## src/rtl/clock_mode_ctrl.sv

```systemverilog
// clock_mode_ctrl: run/set-time sequencer for the HH:MM:SS clock datapath.
// Ports:
//   clk, rst (async, active-low)    - clock and reset
//   btn_mode, btn_inc               - raw active-high push-buttons (async to clk)
//   sec_en                          - 1 Hz count enable to the seconds counter (RUN only)
//   sec_clr, min_adj, hour_adj      - single-cycle clear/increment pulses
//   mode                            - 00 RUN, 01 SET_HOUR, 10 SET_MIN, 11 SET_SEC
//   blink                           - blank strobe for the field being edited
module clock_mode_ctrl #(
    parameter int CLK_DIV       = 50_000_000,
    parameter int REP_DLY       = 25_000_000,
    parameter int REP_PER       = 10_000_000,
    parameter int TIMEOUT_TICKS = 10
) (
    input  logic       clk,
    input  logic       rst,
    input  logic       btn_mode,
    input  logic       btn_inc,
    output logic       sec_en,
    output logic       sec_clr,
    output logic       min_adj,
    output logic       hour_adj,
    output logic [1:0] mode,
    output logic       blink
);
    localparam int PW   = $clog2(CLK_DIV);
    localparam int HMAX = (REP_DLY > REP_PER) ? REP_DLY : REP_PER;
    localparam int HW   = $clog2(HMAX + 1);
    localparam int TW   = $clog2(TIMEOUT_TICKS + 1);

    typedef enum logic [1:0] {
        RUN      = 2'b00,
        SET_HOUR = 2'b01,
        SET_MIN  = 2'b10,
        SET_SEC  = 2'b11
    } state_t;

    state_t        state_q, state_d;
    logic [PW-1:0] pre_q, pre_d;
    logic [HW-1:0] hold_q, hold_d;
    logic          rep_q, rep_d;
    logic [TW-1:0] to_q, to_d;
    logic [1:0]    msync_q, isync_q;
    logic          mprev_q, iprev_q;
    logic          sec_en_q, sec_en_d;
    logic          sec_clr_q, sec_clr_d;
    logic          min_q, min_d;
    logic          hour_q, hour_d;
    logic          blink_q, blink_d;
    logic          mode_ev, inc_ev, inc_held, tick, adj;

    assign inc_held = isync_q[1];
    assign mode_ev  = msync_q[1] & ~mprev_q;
    assign inc_ev   = inc_held & ~iprev_q;
    assign tick     = pre_q == PW'(CLK_DIV - 1);

    always_comb begin
        state_d   = state_q;
        pre_d     = tick ? '0 : pre_q + 1'b1;
        to_d      = to_q;
        hold_d    = hold_q;
        rep_d     = rep_q;
        adj       = 1'b0;
        sec_en_d  = 1'b0;
        sec_clr_d = 1'b0;
        min_d     = 1'b0;
        hour_d    = 1'b0;
        if (mode_ev) begin
            // MODE wins over a coincident INC; repeat state never survives a transition
            state_d = state_t'(state_q + 2'd1);
            to_d    = '0;
            hold_d  = '0;
            rep_d   = 1'b0;
            if (state_q == SET_SEC) pre_d = '0;
        end else if (state_q == RUN) begin
            sec_en_d = tick;
        end else if (!inc_held && tick && to_q == TW'(TIMEOUT_TICKS - 1)) begin
            state_d = RUN;
            pre_d   = '0;
            to_d    = '0;
            hold_d  = '0;
            rep_d   = 1'b0;
        end else begin
            // a held INC counts as activity, so long auto-repeat runs never time out
            to_d = inc_held ? '0 : to_q + TW'(tick);
            if (state_q == SET_SEC) begin
                sec_clr_d = inc_ev;
            end else begin
                // hold_q counts cycles since the last pulse; rep_q selects the first-delay or repeat period
                adj    = inc_ev || (inc_held && hold_q != '0 &&
                         hold_q == (rep_q ? HW'(REP_PER) : HW'(REP_DLY)));
                hold_d = !inc_held ? '0 : (adj ? HW'(1) : (hold_q == '0 ? '0 : hold_q + 1'b1));
                rep_d  = inc_held && !inc_ev && (rep_q || adj);
                hour_d = adj && state_q == SET_HOUR;
                min_d  = adj && state_q == SET_MIN;
            end
        end
        blink_d = state_d != RUN && pre_d < PW'(CLK_DIV / 2);
    end

    always_ff @(posedge clk or negedge rst) begin
        if (!rst) begin
            state_q   <= RUN;
            pre_q     <= '0;
            hold_q    <= '0;
            rep_q     <= 1'b0;
            to_q      <= '0;
            msync_q   <= '0;
            isync_q   <= '0;
            mprev_q   <= 1'b0;
            iprev_q   <= 1'b0;
            sec_en_q  <= 1'b0;
            sec_clr_q <= 1'b0;
            min_q     <= 1'b0;
            hour_q    <= 1'b0;
            blink_q   <= 1'b0;
        end else begin
            state_q   <= state_d;
            pre_q     <= pre_d;
            hold_q    <= hold_d;
            rep_q     <= rep_d;
            to_q      <= to_d;
            msync_q   <= {msync_q[0], btn_mode};
            isync_q   <= {isync_q[0], btn_inc};
            mprev_q   <= msync_q[1];
            iprev_q   <= isync_q[1];
            sec_en_q  <= sec_en_d;
            sec_clr_q <= sec_clr_d;
            min_q     <= min_d;
            hour_q    <= hour_d;
            blink_q   <= blink_d;
        end
    end

    assign sec_en   = sec_en_q;
    assign sec_clr  = sec_clr_q;
    assign min_adj  = min_q;
    assign hour_adj = hour_q;
    assign mode     = state_q;
    assign blink    = blink_q;
endmodule

```

## config.mk

```make
export PLATFORM = asap7
export DESIGN_NAME = clock_mode_ctrl
export DESIGN_NICKNAME = d
export VERILOG_FILES = /design/src/rtl/clock_mode_ctrl.sv
export SDC_FILE = /design/constraint.sdc
export NUM_CORES = 1
export LEC_CHECK = 0
export BUFFER_PORTS_ARGS = -buffer_cell BUFx4_ASAP7_75t_R
export CAP_MARGIN = 20
export CORE_AREA = 1 1 12.4 12.6
export CORNER = WC
export CTS_BUF_LIST = BUFx16f_ASAP7_75t_R
export DETAILED_ROUTE_END_ITERATION = 10
export DIE_AREA = 0 0 13.4 13.6
export PLACE_DENSITY = 0.58
export SYNTH_ARGS = -nofsm -noshare
export SYNTH_HDL_FRONTEND = slang
export SYNTH_SLANG_ARGS = --single-unit
```

## constraint.sdc

```tcl
# times in ps, capacitances in fF
create_clock -name clk -period 750 [get_ports clk]
set_input_delay 187.5 -clock clk [delete_from_list [all_inputs] [get_ports clk]]
set_output_delay 187.5 -clock clk [all_outputs]
set_load 3 [all_outputs]
```

## After elaboration in Yosys (flattened, before gate mapping)

Cells that the tools add are included.
W data, S select, Z words.

| word-level totals | value |
|---|---|
| latch bits | 0 |
| memories kept | 0 |
| bits of input ports | 4 |
| logic and storage cells | 87 |
| memory bits (read-only) | 0 |
| bits in writable memories | 0 |
| register bits | 69 |

| cells by class | value |
|---|---|
| divide/modulo/power cells | 0 |
| muxes and demuxes | 38 |
| bitwise gates (word level) | 4 |
| add/sub/neg operators | 4 |
| reductions and logical operators | 18 |
| equal/unequal tests | 8 |
| multiply operators | 0 |
| $lt $le $gt $ge | 1 |
| shifts and indexed selects | 0 |

Operator list:

| kind | number |
|---|---|
| $mux W25 | 8 |
| $mux W26 | 5 |
| $add A26 B1 Y26 const B | 1 |
| $eq A26 B26 Y1 const B | 1 |
| $lt A26 B25 Y1 const B | 1 |
| $add A25 B1 Y25 const B | 1 |
| $eq A25 B25 Y1 | 1 |
| $logic_not A25 Y1 | 1 |
| $reduce_bool A25 Y1 | 1 |
| $mux W1 | 18 |
| $mux W4 | 4 |
| $logic_and A1 B1 Y1 | 9 |
| $mux W2 | 3 |
| $add A4 B1 Y4 | 1 |
| $eq A2 B2 Y1 const B | 2 |
| $eq A4 B4 Y1 const B | 1 |
| $ne A3 B2 Y1 const B | 1 |
| $add A2 B1 Y2 const B | 1 |
| $and A1 B1 Y1 | 2 |
| $eq A2 B1 Y1 const B | 1 |
| $logic_not A1 Y1 | 2 |
| $logic_not A2 Y1 | 1 |
| $logic_or A1 B1 Y1 | 2 |
| $ne A2 B2 Y1 const B | 1 |
| 3 further kinds | 4 |

## Longest topological paths before layout

Gate-level depths: netlist (run 1).

| depth | value |
|---|---|
| depth after elaboration | 10 |
| gate-level depth with buffers | 11 |
| depth with buffers taken out | 7 |

## Worst setup path after synthesis (run 1)

No wires, ideal clock.

| path | value |
|---|---|
| path kind | register to register |
| start | register pre_q[0] |
| end | register hold_q[24] |
| arrival | 632.0 ps |
| period minus slack after synthesis | 667.2 ps |
| slack | 82.8 ps |
| stages on the path, launching flop included | 12 |
| path buffers | 4 |
| required time | 714.8 ps |
| cells stage by stage | DFFASRHQNx1 OR5x1 BUFx2 OR3x1 OR4x1 AND4x1 BUFx3 OR2x2 BUFx2 BUFx3 OAI21x1 AND3x2 |

| between the ends | value |
|---|---|
| cells in the longest elaborated chain, start to end | 6 |
| elaborated cells between the ends (all ways) | 8 |
| those cells by class | 2 x eq/ne; 3 x mux; 3 x reduce/logical |

RTL lines:

| what | RTL line | text |
|---|---|---|
| from (decl) | 39 | `logic [PW-1:0] pre_q, pre_d;` |
| from (signal assigned) | 119 | `pre_q <= pre_d;` |
| $eq A26 B26 Y1 (*) | 55 | `assign tick = pre_q == PW'(CLK_DIV - 1);` |
| $logic_and A1 B1 Y1 (*) (2 in a row) | 77 | `end else if (!inc_held && tick && to_q == TW'(TIMEOUT_TICKS - 1)) begin` |
| $mux W25 | 77 |  |
| $mux W25 | 75 | `end else if (state_q == RUN) begin` |
| $mux W25 | 68 | `if (mode_ev) begin` |
| to (signal assigned) | 120 | `hold_q <= hold_d;` |
| to (decl) | 40 | `logic [HW-1:0] hold_q, hold_d;` |

Mark *: on every way between the ends. The rest lies on a longest branch, timed or not. The select of a mux whose other input is x is not followed.
A chain may end at the register's enable or synchronous reset.

## Worst setup path in the final report (run 1)

| path | value |
|---|---|
| start | register hold_q[8] |
| end | register hold_q[19] |

| between the ends | value |
|---|---|
| cells in the longest elaborated chain, start to end | 10 |
| elaborated cells between the ends (all ways) | 14 |
| those cells by class | 1 x add/sub; 1 x eq/ne; 7 x mux; 5 x reduce/logical |

RTL lines:

| what | RTL line | text |
|---|---|---|
| branches (longest 4 deep; another with $add A25 B1 Y25) | n/a |  |
| $mux W25 (*) (2 in a row) | 92 | `hold_d = !inc_held ? '0 : (adj ? HW'(1) : (hold_q == '0 ? '0 : hold_q + 1'b1));` |
| $mux W25 (*) | 86 | `if (state_q == SET_SEC) begin` |
| $mux W25 (*) | 77 |  |
| $mux W25 (*) | 75 |  |
| $mux W25 (*) | 68 |  |

Mark *: on every way between the ends. The select of a mux whose other input is x is not followed.

==> results of run 1 <==
stage by stage:
step / utilization [%] / hold slack, ps / cell area, um2
global route: 50.3 / 69.6 / 64.7
CTS: 50.3 / 67.9 / 64.7
global placement: 47.8 / 68.2 / 61.5
detailed placement: 47.8 / 69.8 / 61.5
floorplan: - / 67.2 / 59.6
finish: 50.3 / 66.0 / 64.7
worst max-delay path: cells and delay by family, from the launching register on:
family                    cells  cell delay (ps)
and+or+nand+nor               6              488
xor gates and xnor gates      1               71
DFF                           1              110
logic make-up (layout without fill, tap and decap cells):
| kind of cell | after synthesis | after routing | synth area share [%] |
|---|---|---|---|
| and+or+nand+nor | 175 | 175 | 29.5 |
| DFF | 69 | 69 | 46.2 |
| buffers and inverters | 69 | 75 | 7.19 |
| AOI/OAI and AO/OA | 65 | 65 | 13.9 |
| xor gates and xnor gates | 11 | 11 | 3.12 |
| other | 1 | 69 | 0.0773 |
worst paths after layout:
| path | start | to | depth (start not counted) |
|---|---|---|---|
| hold reg to reg | msync_q[0] | msync_q[1] | 1 |
| hold / removal | msync_q[0] | msync_q[1] | 1 |
| min in group asynchronous | rst | pre_q[2] | 1 |
| setup / recovery | hold_q[8] | hold_q[19] | 7 |
| max in group asynchronous | rst | hour_adj | 2 |
| setup reg to reg | hold_q[8] | hold_q[19] | 7 |
layout make-up:
type	count	area share [%]
tie	69	4.67
multi-input combinational	251	40.7
clock buffer	9	4.46
clock inverter	6	0.473
inverter	39	2.64
sequential	69	40.4
timing repair buffer	21	2.82
tap	84	3.79
cells in the mapped netlist:
| cell type | instances |
|---|---|
| AND2x2 | 8 |
| AND3x1 | 33 |
| AND3x2 | 1 |
| AND4x1 | 12 |
| AND5x1 | 4 |
| AO211x2 | 3 |
| AO21x1 | 9 |
| AO22x1 | 1 |
| AO32x1 | 2 |
| AOI211x1 | 1 |
| AOI21x1 | 3 |
| AOI22x1 | 2 |
| BUFx2 | 26 |
| BUFx3 | 2 |
| BUFx6f | 2 |
| DFFASRHQNx1 | 69 |
| INVx1 | 39 |
| NAND2x1 | 27 |
| NAND3x1 | 3 |
| NOR2x1 | 10 |
| NOR3x1 | 1 |
| OA211x2 | 10 |
| OA21x2 | 7 |
| OA222x2 | 1 |
| OA31x2 | 1 |
| OAI21x1 | 24 |
| OAI22x1 | 1 |
| OR2x2 | 14 |
| OR2x4 | 3 |
| OR3x1 | 30 |
| OR4x1 | 13 |
| OR4x2 | 3 |
| OR5x1 | 11 |
| OR5x2 | 2 |
| TIEHIx1 | 1 |
| XNOR2x2 | 7 |
| XOR2x2 | 4 |
metal layers:
layer  share of wire [%]  routed length [um]  GRT usage (%)  vias to the layer above
M1                     -                   -              -                     1439
M2                    47                 460           18.3                     2218
M3                    46                 453           12.4                      138
M4                   5.3                  52           1.52                       13
M5                   1.9                  19           2.45                        0
M6                     0                   0              0                        0
M7                     0                   0              0                        -
flip-flops by register name, indices dropped and copies added, names as in the netlist:
register	count
pre_q	26
hold_q	25
to_q	4
isync_q	2
mode	2
msync_q	2
blink	1
hour_adj	1
iprev_q	1
min_adj	1
mprev_q	1
rep_q	1
sec_clr	1
sec_en	1
power by group through the flow:
| stage | logic [W] | registers (W) | clock network, W |
|---|---|---|---|
| after floorplan | 0.0000432 | 0.0000742 | 0 |
| after global placement | 0.0000505 | 0.0000746 | 0 |
| after detailed placement | 0.0000508 | 0.0000748 | 0 |
| after CTS | 0.0000511 | 0.0000739 | 0.000102 |
| after global routing | 0.0000541 | 0.0000745 | 0.000105 |
| final | 0.0000512 | 0.0000738 | 0.000101 |
==> results.py, run 1 <==
metrics = {
    "outcome": {
        "status": "finished clean",
    },
    "cts": {
        "cts_tree": "built",
        "cts.clk_slew.worst_paths_ps": 14,
        "root_buffer": "BUFx16f",
        "htree_levels": 3,
        "max-clock-path-buffers": 2,
        "insertion_delay_ps": 65,
        "cts_setup_buffers": 0,
        "cts_sinks": 69,
        "cts_hold_buf": 0,
        "cts_resized": 0,
        "cts_buffers": 9,
    },
    "setup_path": {
        "cp.arrival_ps": 736,
        "required_ps": 781,
        "critPathKind": "reg2reg",
        "crit_chain": "OR4x2 > OR5x2 > OR5x1 > OR2x2 > OR5x1 > XOR2x2 > AND2x2",
        "end_kind": "flop",
        "worst_path_most_repeated_cell": "OR5x1",
        "cpPeakStageDelay_ps": 123,
        "cp-start-kind": "flop",
        "crit_slowest_cell": "OR5x1",
        "path_max_fanout": 10,
        "r2r_slack_ps": 45,
    },
    "detailed_routing": {
        "viasPerCell": 6.95,
        "routed_wl_um": 985,
        "drc": 0,
        "route.vias.total": 3808,
        "first_pass_iters": 4,
        "ant_nets": 0,
        "drtIter0Drc": 122,
        "avgRoutedWirePerCell_um": 1.80,
    },
    "global_route": {
        "grt_pass1_wl_mm": 1.62,
        "grt_start_max_net_pins": 54,
        "grt_usage_pct": 7.01,
        "grt_pass1_vias": 3395,
        "gr-total-overflow": 0,
    },
    "yosys": {
        "synthCells": 390,
        "synthTopCellsByArea": "DFFASRHQNx1 (46%), AND3x1 (5.1%), OAI21x1 (4.9%)",
        "yosysTopAreaCell": "DFFASRHQNx1",
        "seq_area_frac_synth_pct": 46.2,
        "synth.distinct_cells": 37,
        "synth_seq_cells": 69,
        "yosysWarnings": 1,
        "syn_avg_cell_area_um2": 0.145,
        "yosysTopAreaCellShare_pct": 46.2,
        "netlist_area_um2": 56.6,
    },
    "power": {
        "power_density_nw_per_um2": 3490,
        "p_total_w": 0.000226,
        "power.leakage_nw": 672,
        "switchingPower_w": 0.0000708,
        "seq_power_share_pct": 32.7,
        "comb_power_share_pct": 22.7,
        "switching_share_pct": 31.4,
        "p_int_w": 0.000154,
        "power_frac_clock_pct": 44.6,
        "peakVddDrop_v": 0.00148,
    },
    "sta": {
        "fin_crit_ps": 705,
        "finClkSkew_ps": 4.99,
        "slew_headroom_pct": 32.3,
        "tightest_slew_ps": 217,
        "finalSetupViolCount": 0,
        "setup-tns-final_ps": 0,
        "grt_setup_unrepaired": "false",
        "finalHoldViolCount": 0,
        "report.final.slew_viol_count": 0,
        "setup_ws_ps": 44.5,
        "max_freq_mhz": 1420,
        "fin_crit_sh_pct": 94.1,
    },
    "layout": {
        "finalNonFillerCells": 548,
        "antenna_cells": 0,
        "seq_area_um2": 26.2,
        "fillers": 692,
        "multi_input_area_um2": 26.3,
        "final_cell_mix": "DFFASRHQNx1 (69), TIEHIx1 (69), INVx1 (42), AND3x1 (33), OR3x1 (30)",
        "fin_nets": 464,
        "drive_gt1_share_pct": 20.9,
        "area_growth_pct": 14.3,
    },
    "floorplan": {
        "coreArea_um2": 129,
        "start_util_pct": 44.0,
        "row_count": 42,
        "die_x_um": 13.4,
        "dieArea_um2": 182,
        "pin_count": 11,
        "die_y_um": 13.6,
    },
    "min_path": {
        "min_path_type": "reg2reg",
    },
    "placed_design": {
        "pre_cts_ws_ps": 48.1,
        "dp_cells": 533,
        "port_buffers": 10,
        "dpl.hpwl_um": 697,
        "gp_congestion": 0.518,
    },
    "flow_run": {
        "cap_viol_max_count": 0,
    },
}
Power figures use the tool's default switching activity.
==> run 2, diff against run 1 <==
Settings changed: RECOVER_POWER from default to 50.
==> run 2 against run 1 <==
Effect of this change:
- first-iteration DRC count did not move
- sequential share of layout area barely moved
- register-to-register slack barely moved
- the run now ends with slew limit unresolved
- setup slack did not move
- highest routed layer unchanged
- wire length did not move
- global-route usage did not move
==> results.py, run 2 (synthesis gave the netlist of run 1 again) <==
metrics = {
    "setup_path": {
        "critPathKind": "reg2reg",
        "crit_chain": "OR4x2 > OR5x2 > OR5x1 > OR2x2 > OR5x1 > XOR2x2 > AND2x2",
        "cp.buffers_inverters": 0,
        "crit_slowest_cell": "OR5x1",
        "end_kind": "flop",
        "cp-start-kind": "flop",
        "path_max_fanout": 10,
        "worst_path_most_repeated_cell": "OR5x1",
        "cp_top_family": "simple AND/OR/NAND/NOR gates",
        "cp.arrival_ps": 736,
        "required_ps": 781,
        "cpPeakStageDelay_ps": 123,
    },
    "global_route": {
        "gr-total-overflow": 0,
        "grt_start_max_net_pins": 54,
        "grt_pass1_wl_mm": 1.62,
        "grt_pass1_vias": 3395,
        "grt_usage_pct": 7.01,
    },
    "cts": {
        "max-clock-path-buffers": 2,
        "insertion_delay_ps": 65,
        "cts_sinks": 69,
        "cts_setup_buffers": 0,
        "root_buffer": "BUFx16f",
        "cts_hold_buf": 0,
        "htree_levels": 3,
        "cts_tree": "built",
        "cts_resized": 0,
        "cts.clk_slew.worst_paths_ps": 14,
        "cts_buffers": 9,
    },
    "sta": {
        "max_freq_mhz": 1420,
        "fin_crit_sh_pct": 94.1,
        "timing.hold.ws_ps": 66.0,
        "report.final.slew_viol_count": 54,
        "finalHoldViolCount": 0,
        "slew_headroom_pct": -17.8,
        "setup-tns-final_ps": 0,
        "grt_setup_unrepaired": "false",
        "finClkSkew_ps": 4.99,
        "tightest_slew_ps": 377,
        "fin_crit_ps": 705,
        "finalSetupViolCount": 0,
    },
    "placed_design": {
        "dp_cells": 533,
        "dpl.hpwl_um": 697,
        "placed_area_um2": 61.5,
        "port_buffers": 10,
        "gp_congestion": 0.518,
    },
    "floorplan": {
        "dieArea_um2": 182,
        "row_count": 42,
        "die_x_um": 13.4,
        "die_y_um": 13.6,
        "coreArea_um2": 129,
        "start_util_pct": 44.0,
        "pin_count": 11,
    },
    "outcome": {
        "violations": "slew limit",
        "status": "complete, but fails checks",
    },
    "detailed_routing": {
        "drc": 0,
        "avgRoutedWirePerCell_um": 1.80,
        "ant_nets": 0,
        "viasPerCell": 6.95,
        "route.vias.total": 3808,
        "first_pass_iters": 4,
        "routed_wl_um": 985,
        "drtIter0Drc": 122,
    },
    "power": {
        "power_density_nw_per_um2": 3490,
        "power.leakage_nw": 672,
        "peakVddDrop_v": 0.00148,
    },
    "layout": {
        "largestRegisters": "pre_q (26), hold_q (25), to_q (4)",
        "fin_util_pct": 50.3,
        "finalNonFillerCells": 548,
        "area_growth_pct": 14.2,
        "regMostFlops": "pre_q",
        "antenna_cells": 0,
        "drive_gt1_share_pct": 20.9,
        "largest_register_ffs": 26,
        "fin_area_um2": 64.6,
        "final_cell_mix": "DFFASRHQNx1 (69), TIEHIx1 (69), INVx1 (42), AND3x1 (33), OR3x1 (30)",
        "fin_nets": 464,
    },
    "min_path": {
        "min_path_type": "reg2reg",
    },
    "flow_run": {
        "cap_viol_max_count": 0,
    },
}
## run 2: changes by cell type in the layout (fill, tap and decap cells not counted)
cell   delta
BUFx2     +1
BUFx4     -1
## run 2: power by group
part	switching (W)	total (W)	internal, W
Clock	0.0000351	0.000101	0.0000654
Sequential	0.00000778	0.0000738	0.0000659
Combinational	0.0000279	0.0000511	0.0000228
## run 2: layout make-up
class                           instances  area [um2]
Inverter                               39        1.71
Tap cell                               84        2.45
Clock buffer                            9        2.89
Timing Repair Buffer                   21        1.79
Clock inverter                          6       0.306
Fill cell                             692        63.9
Tie cell                               69        3.02
Multi-Input combinational cell        251        26.3
Sequential cell                        69        26.2
## run 2: final timing paths
| check | slack (ps) | from | depth (start not counted) | endpoint |
|---|---|---|---|---|
| worst max-delay path | 45 | hold_q[8] | 7 | hold_q[19] |
| max in group asynchronous | 366 | rst | 2 | hour_adj |
| worst min register to register | 66 | msync_q[0] | 1 | msync_q[1] |
| worst max register to register | 45 | hold_q[8] | 7 | hold_q[19] |
| worst min-delay path | 66 | msync_q[0] | 1 | msync_q[1] |
| min in group asynchronous | 197 | rst | 1 | pre_q[2] |
## run 2: per-layer routing
layer | GRT usage [%] | wire (um)
M2 | 18.3 | 460
M3 | 12.4 | 453
M4 | 1.52 | 52
M5 | 2.45 | 19
M6 | 0 | 0
M7 | 0 | 0
## run 2: stage by stage
stage               power [W]  setup WS [ps]
floorplan            0.000117           82.8
global placement     0.000125           53.4
detailed placement   0.000126           48.1
CTS                  0.000227           42.8
global route         0.000234           30.1
finish               0.000226           44.5
